### config.mk
export PLATFORM = ihp-sg13g2
export DESIGN_NAME = double_pulse_meas
export DESIGN_NICKNAME = d
export VERILOG_FILES = /design/src/rtl/double_pulse_meas.sv
export SDC_FILE = /design/constraint.sdc
export NUM_CORES = 1
export LEC_CHECK = 0
export BUFFER_PORTS_ARGS = -buffer_cell sg13g2_buf_2
export CAP_MARGIN = 0
export CORE_ASPECT_RATIO = 1.1
export CORE_UTILIZATION = 53
export DETAILED_ROUTE_END_ITERATION = 8
export PLACE_DENSITY = 0.79
export SYNTH_ARGS = -nofsm -noshare
export SYNTH_HDL_FRONTEND = slang
export SYNTH_SLANG_ARGS = --single-unit
export TNS_END_PERCENT = 100
### constraint.sdc
create_clock -name clk -period 1.2 [get_ports clk]
set_input_delay 0 -clock clk [delete_from_list [all_inputs] [get_ports clk]]
set_output_delay 0 -clock clk [all_outputs]
set_load 0.1 [all_outputs]
### src/rtl/double_pulse_meas.sv
// -----------------------------------------------------------------------------
// double_pulse_meas
//
// Timestamps a double-pulse burst on an asynchronous GPIO input relative to a
// start trigger. A falling edge on startclock arms the block and restarts the
// timebase. The first four pulse edges after arming (rise1, fall1, rise2, fall2)
// are captured into shadow registers. All four are published together, with a
// one-cycle meas_valid strobe, once fall2 is seen. An incomplete capture is
// aborted TIMEOUT cycles after arming and raises the sticky timeout_err.
//
// Ports:
//   clk          system clock
//   rst          synchronous, active-high reset
//   startclock   asynchronous trigger; a falling edge arms or re-arms a capture
//   pulse_in     asynchronous pulse input being measured
//   t_rise1      timestamp of the first rising edge  (CNT_W bits)
//   t_fall1      timestamp of the first falling edge (CNT_W bits)
//   t_rise2      timestamp of the second rising edge (CNT_W bits)
//   t_fall2      timestamp of the second falling edge (CNT_W bits)
//   meas_valid   one-cycle strobe when all four timestamps update
//   busy         high while a capture is armed
//   timeout_err  sticky abort flag, cleared by the next arm
// -----------------------------------------------------------------------------
module double_pulse_meas #(
   parameter int CNT_W       = 32,
   parameter int TIMEOUT     = 50000000,
   parameter int SYNC_STAGES = 2
) (
   input  logic             clk,
   input  logic             rst,
   input  logic             startclock,
   input  logic             pulse_in,
   output logic [CNT_W-1:0] t_rise1,
   output logic [CNT_W-1:0] t_fall1,
   output logic [CNT_W-1:0] t_rise2,
   output logic [CNT_W-1:0] t_fall2,
   output logic             meas_valid,
   output logic             busy,
   output logic             timeout_err
);

   typedef enum logic [2:0] {
      IDLE,
      W_R1,
      W_F1,
      W_R2,
      W_F2
   } state_t;

   localparam logic [CNT_W-1:0] LP_CNT_MAX  = {CNT_W{1'b1}};
   localparam logic [CNT_W-1:0] LP_TO_LAST  = CNT_W'(TIMEOUT - 1);

   // Synchronizers and edge-history flops
   logic [SYNC_STAGES-1:0] r_trig_sync;
   logic [SYNC_STAGES-1:0] r_pulse_sync;
   logic                   r_trig_hist;
   logic                   r_pulse_hist;

   logic w_trig_fall;
   logic w_pulse_rise;
   logic w_pulse_fall;

   // FSM
   state_t r_state;
   state_t w_state_nxt;

   logic w_arm;
   logic w_cap_r1;
   logic w_cap_f1;
   logic w_cap_r2;
   logic w_done;
   logic w_abort;
   logic w_at_limit;
   logic w_busy;

   // Datapath
   logic [CNT_W-1:0] r_cnt;
   logic [CNT_W-1:0] r_sh_r1;
   logic [CNT_W-1:0] r_sh_f1;
   logic [CNT_W-1:0] r_sh_r2;
   logic [CNT_W-1:0] r_t_rise1;
   logic [CNT_W-1:0] r_t_fall1;
   logic [CNT_W-1:0] r_t_rise2;
   logic [CNT_W-1:0] r_t_fall2;
   logic             r_meas_valid;
   logic             r_timeout_err;

   // --------------------------------------------------------------------------
   // Input synchronization. Both inputs see the same pin-to-detect latency, so
   // the offset cancels out of every timestamp and is left uncompensated.
   // --------------------------------------------------------------------------
   always_ff @(posedge clk) begin
      // NOTE: sequential state is always assigned with <= so that every flop
      // samples the pre-edge values of its neighbours, like real hardware.
      if (rst) begin
         r_trig_sync  <= '0;
         r_pulse_sync <= '0;
         r_trig_hist  <= 1'b0;
         r_pulse_hist <= 1'b0;
      end else begin
         r_trig_sync  <= {r_trig_sync[SYNC_STAGES-2:0], startclock};
         r_pulse_sync <= {r_pulse_sync[SYNC_STAGES-2:0], pulse_in};
         r_trig_hist  <= r_trig_sync[SYNC_STAGES-1];
         r_pulse_hist <= r_pulse_sync[SYNC_STAGES-1];
      end
   end

   assign w_trig_fall  =  r_trig_hist  & ~r_trig_sync[SYNC_STAGES-1];
   assign w_pulse_rise = ~r_pulse_hist &  r_pulse_sync[SYNC_STAGES-1];
   assign w_pulse_fall =  r_pulse_hist & ~r_pulse_sync[SYNC_STAGES-1];

   assign w_busy     = (r_state != IDLE);
   assign w_at_limit = (r_cnt == LP_TO_LAST);

   // --------------------------------------------------------------------------
   // FSM state register
   // --------------------------------------------------------------------------
   always_ff @(posedge clk) begin
      if (rst) begin
         r_state <= IDLE;
      end else begin
         r_state <= w_state_nxt;
      end
   end

   // --------------------------------------------------------------------------
   // FSM next-state and control decode. A trigger fall overrides everything,
   // including a pulse edge in the same cycle. In a wait state the expected
   // edge beats the timeout, so fall2 on the last cycle still completes.
   // --------------------------------------------------------------------------
   always_comb begin
      // NOTE: every output of this block gets a default first, so no path
      // leaves a signal unassigned and no latch is inferred.
      w_state_nxt = r_state;
      w_arm       = 1'b0;
      w_cap_r1    = 1'b0;
      w_cap_f1    = 1'b0;
      w_cap_r2    = 1'b0;
      w_done      = 1'b0;
      w_abort     = 1'b0;

      if (w_trig_fall) begin
         w_arm       = 1'b1;
         w_state_nxt = W_R1;
      end else begin
         unique case (r_state)
            IDLE: begin
               w_state_nxt = IDLE;
            end
            W_R1: begin
               if (w_pulse_rise) begin
                  w_cap_r1    = 1'b1;
                  w_state_nxt = W_F1;
               end else if (w_at_limit) begin
                  w_abort     = 1'b1;
                  w_state_nxt = IDLE;
               end
            end
            W_F1: begin
               if (w_pulse_fall) begin
                  w_cap_f1    = 1'b1;
                  w_state_nxt = W_R2;
               end else if (w_at_limit) begin
                  w_abort     = 1'b1;
                  w_state_nxt = IDLE;
               end
            end
            W_R2: begin
               if (w_pulse_rise) begin
                  w_cap_r2    = 1'b1;
                  w_state_nxt = W_F2;
               end else if (w_at_limit) begin
                  w_abort     = 1'b1;
                  w_state_nxt = IDLE;
               end
            end
            W_F2: begin
               if (w_pulse_fall) begin
                  w_done      = 1'b1;
                  w_state_nxt = IDLE;
               end else if (w_at_limit) begin
                  w_abort     = 1'b1;
                  w_state_nxt = IDLE;
               end
            end
            default: begin
               w_state_nxt = IDLE;
            end
         endcase
      end
   end

   // --------------------------------------------------------------------------
   // Timebase, shadow captures and published results
   // --------------------------------------------------------------------------
   always_ff @(posedge clk) begin
      if (rst) begin
         r_cnt         <= '0;
         r_sh_r1       <= '0;
         r_sh_f1       <= '0;
         r_sh_r2       <= '0;
         r_t_rise1     <= '0;
         r_t_fall1     <= '0;
         r_t_rise2     <= '0;
         r_t_fall2     <= '0;
         r_meas_valid  <= 1'b0;
         r_timeout_err <= 1'b0;
      end else begin
         r_meas_valid <= w_done;

         // Counter restarts on arm, saturates instead of wrapping, holds in IDLE.
         if (w_arm) begin
            r_cnt <= '0;
         end else if (w_busy && (r_cnt != LP_CNT_MAX)) begin
            r_cnt <= r_cnt + 1'b1;
         end

         // A re-arm throws away a partial capture.
         if (w_arm) begin
            r_sh_r1 <= '0;
            r_sh_f1 <= '0;
            r_sh_r2 <= '0;
         end else begin
            if (w_cap_r1) r_sh_r1 <= r_cnt;
            if (w_cap_f1) r_sh_f1 <= r_cnt;
            if (w_cap_r2) r_sh_r2 <= r_cnt;
         end

         // Outputs move only together, so they always describe one burst.
         // fall2 goes straight from the counter; it has no shadow of its own.
         if (w_done) begin
            r_t_rise1 <= r_sh_r1;
            r_t_fall1 <= r_sh_f1;
            r_t_rise2 <= r_sh_r2;
            r_t_fall2 <= r_cnt;
         end

         if (w_arm) begin
            r_timeout_err <= 1'b0;
         end else if (w_abort) begin
            r_timeout_err <= 1'b1;
         end
      end
   end

   assign t_rise1     = r_t_rise1;
   assign t_fall1     = r_t_fall1;
   assign t_rise2     = r_t_rise2;
   assign t_fall2     = r_t_fall2;
   assign meas_valid  = r_meas_valid;
   assign busy        = w_busy;
   assign timeout_err = r_timeout_err;

endmodule

; Yosys cells after proc, flatten, opt, wreduce, memory -nomap -nowiden
; Cells that the tools add are included.
[op_classes]
n_addsub = 1
eq_ne = 6
mux = 23
bitwise = 6
reduce_logical = 6
[ops]
columns = cell, count
row1 = adder 32 x 1 -> 32 bit (second input constant), 1
row2 = == test 32 x 26 -> 1 bit (second input constant), 1
row3 = inequality test 32 bit (second input constant), 1
row4 = two-way mux 1 bit, 16
row5 = two-way mux 3 bit, 5
row6 = one-hot mux 3 bit (4 select lines), 1
row7 = OR reduction 2 bit, 4
row8 = == test 3 x 2 -> 1 bit (second input constant), 2
row9 = AND 1 bit, 3
row10 = == test 3 x 1 -> 1 bit (second input constant), 1
row11 = == test 3 bit (second input constant), 1
row12 = inverter 1 bit, 3
row13 = nonzero test 3 bit, 1
row14 = one-hot mux 1 bit (2 select lines), 1
row15 = logical AND 1 bit, 1
[word_totals]
ff_bits = 267
input_bits = 4
output_inout_bits = 131
word_cells = 58

; Logic depth before layout (Yosys ltp)
; Gate-level depths: netlist of run 1.
[depth]
depth_word = 5
mapped_depth = 9
ltp_nobuf = 5

; Least setup slack after synthesis of run 1
; OpenSTA, ideal clock, no wires.
[synth_path]
kind = flip-flop to flip-flop
startpoint = register r_cnt[21]
endpoint = register r_cnt[21]
setup_ns = 0.122
arrival_ns = 1.115
required_time_ns = 1.078
slack_ns = -0.036
stages_incl_launch_ff = 10
n_path_buf = 4
period_less_slack_ns = 1.236
path_cell_list = dfrbpq_1 buf_8 nand4_1 buf_2 or4_1 buf_4 and4_1 buf_8 nand3_1 mux2_1
[synth_via]
elab_chain_len = 2
elab_cells_between_ends = 3
classes_between = add/sub (1) / eq/ne (1) / reduce/logical (1)
[synth_rtl]
columns = item, line_no
row1 = from (decl), 77  ; logic [CNT_W-1:0] r_cnt;
row2 = from (signal assigned), 215  ; r_cnt <= r_cnt + 1'b1;
row3 = "parallel branches: the longest is 2 deep, another holds adder 32 x 1 -> 32 bit", -
; Parallel ways; which one is timed is not known.
; A chain may end at the register's enable or synchronous reset.

; Worst setup path in the final report of run 1
[layout_path]
startpoint = register r_cnt[30]
endpoint = register r_cnt[1]
[layout_via]
elab_chain_len = 2
[layout_rtl]
columns = item, line_no
row1 = inequality test 32 bit, 214  ; end else if (w_busy && (r_cnt != LP_CNT_MAX)) begin
row2 = logical AND 1 bit, 214
; Every way passes these cells.

==> results of run 1 <==
what timing repair did:
action,in CTS,in global routing
hold buffers,2,0
endpoints found under the hold margin,2,0
setup buffers,10,21
gates resized for setup,31,147
setup endpoints to repair,151,229
pin swaps,9,47
cell type report:
cell class,count,area (um^2)
Timing Repair Buffer,390,4035
Multi-Input combinational cell,884,7813
Clock buffer,50,2072
Fill cell,1844,12020
Inverter,14,79.83
Sequential cell,267,13100
Tie cell,267,1938
per-layer routing:
metal   up-vias  track usage (%)  wire (um)
Metal5        -                0         91
Metal4        9           0.3244       2792
Metal3      418            15.24      19140
Metal2     4817            28.40      26810
Metal1     5344                -          -
path summary, 6_finish.rpt:
kind | startpoint | end | slack [ps] | cells after the start
worst max-delay path | r_cnt[30]$_SDFFE_PP0P_ | r_cnt[1]$_SDFFE_PP0P_ | -130 | 7
worst min register to register | r_trig_sync[0]$_SDFF_PP0_ | r_trig_sync[1]$_SDFF_PP0_ | 260 | 1
worst min-delay path | rst | r_state[2]$_SDFF_PP0_ | 10 | 3
worst max register to register | r_cnt[30]$_SDFFE_PP0P_ | r_cnt[1]$_SDFFE_PP0P_ | -130 | 7
worst reg2reg max path: stages (launching register included):
cell and delay (ps):
dfrbpq_1 200, nand4_1 180, or4_1 280, buf_4 110, nor3_2 150, buf_8 120
o21ai_1 70, a21oi_1 100
cells by family (layout without fill, tap and decap cells):
family,after synthesis,count (layout),synth area share [%]
compound gates,274,274,11.32
buf+inv,144,454,6.837
mux,5,5,0.4124
flops,267,267,59.46
simple gates,603,603,21.81
other cells,1,267,0.03299
xor+xnor,2,2,0.1320
where the power goes:
group          switching [mW]  total (mW)  internal [mW]
registers             0.00383        12.1           12.1
clock network            2.67        8.16           5.49
logic                   0.242       0.316         0.0743
total                    2.91        20.5           17.6
cells in the mapped netlist, drive strengths merged:
cell type  number  area [um^2]
nand2         463         3364
dfrbpq        267        13080
a21oi         248         2250
buf           130         1428
nor2           25        188.7
o21ai          25        226.8
nor3           18        199.6
nand3          17        154.2
or3            16        203.2
inv            14        76.20
nand4          11        119.8
or2             9        81.65
nand2b          8        72.58
nor4            8        87.09
nor2b           7        63.50
and2            6        54.43
and4            6        87.09
mux2            5        90.72
or4             4        58.06
nand3b          3        38.10
and3            2        25.40
xnor2           2        29.03
a221oi          1        14.52
tiehi           1        7.258
registers in the layout (all words and copies together), names as in the netlist:
signal,count
meas_valid,1
r_cnt,32
r_pulse_hist,1
r_pulse_sync,2
r_sh_f1,32
r_sh_r1,32
r_sh_r2,32
r_state,3
r_trig_hist,1
r_trig_sync,2
t_fall1,32
t_fall2,32
t_rise1,32
t_rise2,32
timeout_err,1
==> flow_metrics.env, run 1 <==
export IMPL_outcome="complete, but fails checks"
export IMPL_violations="setup timing"
export IMPL_skew_ps=8.250
export IMPL_hold_slack_ps=11.65
export IMPL_grt_first_pass_wirelength_mm=71.13
export IMPL_track_usage_pct=10.67
export IMPL_io_pins=135
export IMPL_cts_tree="done"
export IMPL_syn_area_per_cell_um2=16.97
export IMPL_drtIter0Drc=802
export IMPL_preCtsSetupSlack_ps=-190.8
export IMPL_synthToLayoutAreaGrowth_pct=31.98
export IMPL_drtAntennaViolNets=0
export IMPL_firstDrtPassIters=5
export IMPL_htreeDepth=3
export IMPL_p_leak_nw=950.3
export IMPL_antenna_found_initial=0
export IMPL_path_delay_family="simple AND/OR/NAND/NOR gates"
export IMPL_grt_max_degree=9
export IMPL_avgViaCountPerCell=5.656
export IMPL_yosysSeqAreaShare_pct=59.46
export IMPL_maxCapViolations=0
export IMPL_period_needed_ps=1329
export IMPL_critPathArrivalTime_ps=1500
export IMPL_yosysUniqueCellTypes=31
export IMPL_wire_per_inst_um=26.08
export IMPL_postLayoutCoreUtil_pct=70.73
export IMPL_drv_fanout=0
export IMPL_mappedNetlistArea_um2=22000
export IMPL_relSlewSlack_pct=85.02
export IMPL_rsz0062_at_grt="yes"
export IMPL_root_buffer="buf_8"
export IMPL_die_w_um=229.3
export IMPL_power_density_nw_per_um2=707.7
export IMPL_fin_ws_ps=-129.5
export IMPL_rows=56
export IMPL_finalHoldViolCount=0
export IMPL_total_power_mw=20.55
export IMPL_netlist_instances=1296
export IMPL_design_area_um2=29030
export IMPL_path_class="flip-flop to flip-flop"
export IMPL_setup_violations=34
export IMPL_die_h_um=248.7
export IMPL_irDropWorstVdd_mv=23.96
export IMPL_crit_chain="nand4_1 > or4_1 > buf_4 > nor3_2 > buf_8 > o21ai_1 > a21oi_1"
export IMPL_numCtsBuffers=43
export IMPL_dpl_hpwl_mm=34.90
export IMPL_crit_buf_inv=2
export IMPL_synth_seq_cells=267
export IMPL_max_clock_freq_ghz=0.7522
export IMPL_fp_coreArea_um2=41050
export IMPL_final_cell_mix="nand2_1, tiehi, dfrbpq_1, a21oi_1, buf_2"
export IMPL_worst_path_largest_cell_delay_ps=280
export IMPL_critPathMaxFanout=7
export IMPL_final_common_cell="nand2_1"
export IMPL_cts_max_path_buffers=3
export IMPL_clkTransAtPathRegs_ps=30
export IMPL_dp_cells=1792
export IMPL_n_antenna_cell=0
export IMPL_place_congestion=0.4924
export IMPL_fin_cells=1872
export IMPL_io_buffers=134
export IMPL_vias=10588
export IMPL_initial_core_util_pct=53.59
export IMPL_grt_ovfl_total=0
export IMPL_min_period_over_period_pct=110.8
export IMPL_worstSetupEndpointType="flip-flop"
export IMPL_cp_required_ps=1370
export IMPL_drc=0
export IMPL_cts_sinks=267
export IMPL_grt_pass1_vias=10228
export IMPL_die_area_um2=57010
export IMPL_hold_class="input pin to flip-flop"
export IMPL_fin_tns_setup_ps=-2343
export IMPL_maxSlewViolCount=0
export IMPL_cp_slowest_cell="or4_1"
export IMPL_clock_latency_ps=310
export IMPL_wirelength_mm=48.83
export IMPL_final_nets=1871
export IMPL_dpl_cell_area_um2=25710
export IMPL_nWellTaps=0
export IMPL_yosys_warnings=1
export IMPL_drive_gt1_share_pct=20.89
export IMPL_crit_path_start_kind="flip-flop"
export IMPL_tightest_slew_ps=375.6
Note: power is estimated with default switching activity, not from simulation.
==> inputs of run 2 (changes only) <==
--- a/config.mk
+++ b/config.mk
@@ -11,6 +11,7 @@
 export CORE_UTILIZATION = 53
 export DETAILED_ROUTE_END_ITERATION = 8
 export PLACE_DENSITY = 0.79
+export SETUP_SLACK_MARGIN = 0.1
 export SYNTH_ARGS = -nofsm -noshare
 export SYNTH_HDL_FRONTEND = slang
 export SYNTH_SLANG_ARGS = --single-unit
==> flow_metrics.env, run 2 (synthesis gave the netlist of run 1 again) <==
export IMPL_grt_pass1_vias=10977
export IMPL_avgViaCountPerCell=6.605
export IMPL_grt_max_degree=9
export IMPL_setup_violations=234
export IMPL_io_pins=135
export IMPL_irDropWorstVdd_mv=25.32
export IMPL_drtIter0Drc=1509
export IMPL_postLayoutCoreUtil_pct=82.96
export IMPL_initial_core_util_pct=53.59
export IMPL_worstSetupEndpointType="flip-flop"
export IMPL_cp_required_ps=1370
export IMPL_min_period_over_period_pct=119.8
export IMPL_dpl_hpwl_mm=34.51
export IMPL_wirelength_mm=70.64
export IMPL_critPathArrivalTime_ps=1610
export IMPL_nWellTaps=0
export IMPL_io_buffers=134
export IMPL_path_common_cell="buf_2"
export IMPL_clkTransAtPathRegs_ps=30
export IMPL_die_w_um=229.3
export IMPL_numCtsBuffers=43
export IMPL_firstDrtPassIters=5
export IMPL_tightest_slew_ps=396.3
export IMPL_rsz0062_at_grt="yes"
export IMPL_antenna_found_initial=0
export IMPL_htreeDepth=3
export IMPL_cts_tree="done"
export IMPL_grt_ovfl_total=0
export IMPL_max_clock_freq_ghz=0.6959
export IMPL_path_delay_family="simple AND/OR/NAND/NOR gates"
export IMPL_critPathMaxFanout=4
export IMPL_relSlewSlack_pct=84.20
export IMPL_route_metal4_wl_mm=10.20
export IMPL_p_leak_nw=820.1
export IMPL_synthToLayoutAreaGrowth_pct=54.79
export IMPL_path_class="flip-flop to flip-flop"
export IMPL_drv_fanout=0
export IMPL_skew_ps=13.76
export IMPL_crit_chain="nand4_1 > buf_2 > nor3_2 > buf_1 > and4_1 > buf_2 > nand3b_1 > a21oi_1"
export IMPL_fin_ws_ps=-237.0
export IMPL_track_usage_pct=12.60
export IMPL_clock_latency_ps=320
export IMPL_place_congestion=0.4845
export IMPL_final_cell_mix="nand2_2, tiehi, dfrbpq_1, a21oi_2, buf_2"
export IMPL_routedLengthmetal2_mm=35.07
export IMPL_die_h_um=248.7
export IMPL_root_buffer="buf_8"
export IMPL_drtAntennaViolNets=0
export IMPL_violations="setup timing"
export IMPL_finalHoldViolCount=0
export IMPL_hold_class="input pin to flip-flop"
export IMPL_cts_sinks=267
export IMPL_wl_metal3_mm=25.06
export IMPL_crit_path_start_kind="flip-flop"
export IMPL_worst_path_largest_cell_delay_ps=200
export IMPL_crit_buf_inv=3
export IMPL_cts_max_path_buffers=3
export IMPL_vias=12682
export IMPL_rows=56
export IMPL_maxSlewViolCount=0
export IMPL_fillers=1154
export IMPL_die_area_um2=57010
export IMPL_n_antenna_cell=0
export IMPL_wire_per_inst_um=36.79
export IMPL_final_common_cell="nand2_2"
export IMPL_fin_tns_setup_ps=-12360
export IMPL_drc=0
export IMPL_grt_first_pass_wirelength_mm=82.92
export IMPL_maxCapViolations=0
export IMPL_total_power_mw=20.97
export IMPL_period_needed_ps=1437
export IMPL_power_density_nw_per_um2=615.7
export IMPL_cp_slowest_cell="dfrbpq_2"
export IMPL_drive_gt1_share_pct=48.23
export IMPL_fp_coreArea_um2=41050
export IMPL_outcome="complete, but fails checks"
export IMPL_final_nets=1919
## run 2: cell types whose count changed in the layout (fill, tap and decap cells not counted), moves of 3 or more
cell / delta
buf_8: +6
a21oi_1: -179
buf_2: -3
nand2_2: +294
nand2_1: -294
buf_1: -15
buf_4: -9
a21oi_2: +179
buf_16: +68
## run 2: where the power goes
part | total, mW | switching, mW | internal [mW]
clock | 8.48 | 2.98 | 5.50
sequential | 12.1 | 0.00449 | 12.1
combinational | 0.422 | 0.336 | 0.0850
## run 2: tightest hold or removal path, stage by stage
cell	delay [ps]
dlygate4sd3_1	360
buf_2	70
nor2b_1	60
## run 2: path summary, 6_finish.rpt
check / slack [ps] / cells past startpoint / from / to
worst max-delay path: -240 / 8 / r_cnt[6]$_SDFFE_PP0P_ / r_cnt[20]$_SDFFE_PP0P_
worst min-delay path: 210 / 3 / startclock / r_trig_sync[0]$_SDFF_PP0_
worst max register to register: -240 / 8 / r_cnt[6]$_SDFFE_PP0P_ / r_cnt[20]$_SDFFE_PP0P_
worst min register to register: 270 / 1 / r_pulse_sync[0]$_SDFF_PP0_ / r_pulse_sync[1]$_SDFF_PP0_
## run 2: cell type report
| cell class | count | area [um^2] | share of cell area, % |
|---|---|---|---|
| inverter | 14 | 81.65 | 0.2398 |
| timing repair buffer | 438 | 7011 | 20.59 |
| clock buffer | 50 | 2072 | 6.085 |
| tie | 267 | 1938 | 5.691 |
| multi-input combinational | 884 | 9858 | 28.95 |
| sequential | 267 | 13090 | 38.45 |
## run 2: timing repair
action / 4_1_cts / 5_1_grt
endpoints found under the hold margin: 5 / 0
pin swaps: 156 / 128
resized for setup: 505 / 324
setup endpoints to repair: 246 / 263
hold buffers: 3 / 0
setup buffers: 51 / 35
## run 2: layer usage
metal / global-route usage [%] / share of wire (%)
Metal5: 0 / 0.42
Metal4: 1.260 / 14
Metal2: 33.68 / 50
Metal3: 17.15 / 35
## run 2: metrics by stage
step                instances  setup WS (ps)  instance area [um^2]  hold slack (ps)
floorplan                1562         -16.85                 23970            90.13
global placement         1781         -29.69                 25730            153.9
detailed placement       1781         -68.35                 25730            156.1
CTS                      1885         -52.29                 31710            196.3
global route             1920         -280.4                 34050            197.6
finish                   1920         -237.0                 34050            212.0
==> inputs of run 3 (changes only) <==
--- a/config.mk
+++ b/config.mk
@@ -8,6 +8,7 @@
 export BUFFER_PORTS_ARGS = -buffer_cell sg13g2_buf_2
 export CAP_MARGIN = 0
 export CORE_ASPECT_RATIO = 1.1
+export CORE_MARGIN = 25
 export CORE_UTILIZATION = 53
 export DETAILED_ROUTE_END_ITERATION = 8
 export PLACE_DENSITY = 0.79
==> flow_metrics.env, run 3 (synthesis gave the netlist of run 1 again) <==
export IMPL_final_nets=1910
export IMPL_min_period_over_period_pct=122.9
export IMPL_fin_tns_setup_ps=-11000
export IMPL_dpl_cell_area_um2=25960
export IMPL_critPathArrivalTime_ps=1660
export IMPL_outcome="complete, but fails checks"
export IMPL_root_buffer="buf_8"
export IMPL_reg2reg_slack_ps=-270
export IMPL_io_pins=135
export IMPL_htreeDepth=3
export IMPL_setup_violations=184
export IMPL_nWellTaps=0
export IMPL_worstHoldStart="pulse_in"
export IMPL_hold_slack_ps=226.4
export IMPL_final_cell_mix="tiehi, nand2_2, dfrbpq_1, nand2_1, a21oi_2"
export IMPL_firstDrtPassIters=6
export IMPL_clkTransAtPathRegs_ps=30
export IMPL_final_common_cell="tiehi"
export IMPL_hold_end="r_pulse_sync[0]$_SDFF_PP0_"
export IMPL_drtAntennaViolNets=0
export IMPL_die_w_um=244.3
export IMPL_worstHoldPathCells=3
export IMPL_total_power_mw=20.87
export IMPL_critPathMaxFanout=8
export IMPL_numCtsBuffers=43
export IMPL_maxSlewViolCount=0
export IMPL_rows=56
export IMPL_power_density_nw_per_um2=625.3
export IMPL_irDropWorstVdd_mv=12.98
export IMPL_wire_per_inst_um=35.57
export IMPL_relSlewSlack_pct=86.41
export IMPL_reg2reg_depth=8
export IMPL_antenna_found_initial=0
export IMPL_grt_ovfl_total=0
export IMPL_die_h_um=263.7
export IMPL_cts_sinks=267
export IMPL_cts_tree="done"
export IMPL_r2r_start="r_cnt[6]$_SDFFE_PP0P_"
export IMPL_worstSetupEndpointType="flip-flop"
export IMPL_grt_first_pass_wirelength_mm=83.47
export IMPL_rsz0062_at_grt="yes"
export IMPL_preCtsSetupSlack_ps=-176.6
export IMPL_drv_fanout=0
export IMPL_period_needed_ps=1475
export IMPL_dpl_hpwl_mm=36.40
export IMPL_p_leak_nw=832.6
export IMPL_path_class="flip-flop to flip-flop"
export IMPL_die_area_um2=64410
export IMPL_track_usage_pct=11.31
export IMPL_wirelength_mm=67.98
export IMPL_io_buffers=134
export IMPL_fillers=1254
export IMPL_tightest_slew_ps=340.8
export IMPL_n_antenna_cell=0
export IMPL_seq_area_um2=13100
export IMPL_drive_gt1_share_pct=44.48
export IMPL_skew_ps=13.15
export IMPL_r2r_end="r_cnt[10]$_SDFFE_PP0P_"
export IMPL_drtIter0Drc=1250
export IMPL_hold_class="input pin to flip-flop"
export IMPL_clock_latency_ps=320
export IMPL_finalHoldViolCount=0
export IMPL_grt_pass1_vias=10894
export IMPL_max_clock_freq_ghz=0.6781
export IMPL_cts_max_path_buffers=3
export IMPL_maxCapViolations=0
export IMPL_wl_metal3_mm=24.89
export IMPL_place_congestion=0.4856
export IMPL_route_metal4_wl_mm=8.512
export IMPL_cp_required_ps=1380
export IMPL_multi_input_area_um2=9509
export IMPL_vias=12326
export IMPL_design_area_um2=33370
export IMPL_drc=0
export IMPL_routedLengthmetal2_mm=34.39
export IMPL_fp_coreArea_um2=40950
export IMPL_initial_core_util_pct=53.73
export IMPL_violations="setup timing"
export IMPL_synthToLayoutAreaGrowth_pct=51.68
export IMPL_avgViaCountPerCell=6.450
export IMPL_fin_ws_ps=-274.6
export IMPL_grt_max_degree=9
export IMPL_crit_path_start_kind="flip-flop"
==> run 3: changes by cell type in the layout (fill, tap and decap cells not counted), sizes merged <==
cell,previous run,this run
buf,485,476
==> run 3: worst max-delay path by stage <==
stage	slack, ps	to	startpoint
2_1_floorplan	-20	r_cnt[21]$_SDFFE_PP0P_	r_cnt[31]$_SDFFE_PP0P_
3_3_place_gp	-110	r_cnt[26]$_SDFFE_PP0P_	r_cnt[21]$_SDFFE_PP0P_
3_5_place_dp	-180	r_cnt[26]$_SDFFE_PP0P_	r_cnt[21]$_SDFFE_PP0P_
4_1_cts	-10	r_cnt[5]$_SDFFE_PP0P_	r_cnt[31]$_SDFFE_PP0P_
5_1_grt	-280	r_cnt[10]$_SDFFE_PP0P_	r_cnt[6]$_SDFFE_PP0P_
6_report	-270	r_cnt[10]$_SDFFE_PP0P_	r_cnt[6]$_SDFFE_PP0P_
==> run 3: cell type report <==
type                    count  area share [%]
tie cells                 267           5.807
clock buffers              50           6.210
inverters                  14          0.2827
multi-input cells         884           28.50
repair buffers            429           19.93
flip-flops and latches    267           39.27
==> run 3: timing repair <==
item | in CTS | in global routing
hold buffers | 3 | 0
setup endpoints to repair | 246 | 261
hold endpoints to repair | 3 | 0
setup buffers | 37 | 40
pin swaps | 170 | 84
resized for setup | 463 | 259
==> run 3: through the flow <==
| step | util [%] | cells |
|---|---|---|
| detailed placement | 63.40 | 1781 |
| global route | 81.49 | 1911 |
| CTS | 76.69 | 1871 |
| finish | 81.49 | 1911 |
| floorplan | - | 1562 |
| global placement | 63.36 | 1779 |
==> run 3: power breakdown <==
group / switching, mW / internal, mW / total [mW]
logic: 0.320 / 0.0877 / 0.408
registers: 0.00481 / 12.1 / 12.1
clock network: 2.89 / 5.49 / 8.38
==> run 3: per-layer routing <==
layer / track usage, % / part of all wire [%] / vias to the layer above
Metal4: 1.244 / 13 / 29
Metal1: - / - / 5430
Metal5: 0 / 0.27 / -
Metal3: 14.81 / 37 / 967
Metal2: 31.01 / 51 / 5900
==> run 3: critical path: stages (launching register included) <==
cell,delay [ps]
dfrbpq_1,180
nand4_1,200
buf_2,150
nor3_2,160
buf_2,140
o21ai_1,90
buf_2,150
or3_1,170
a21oi_1,100
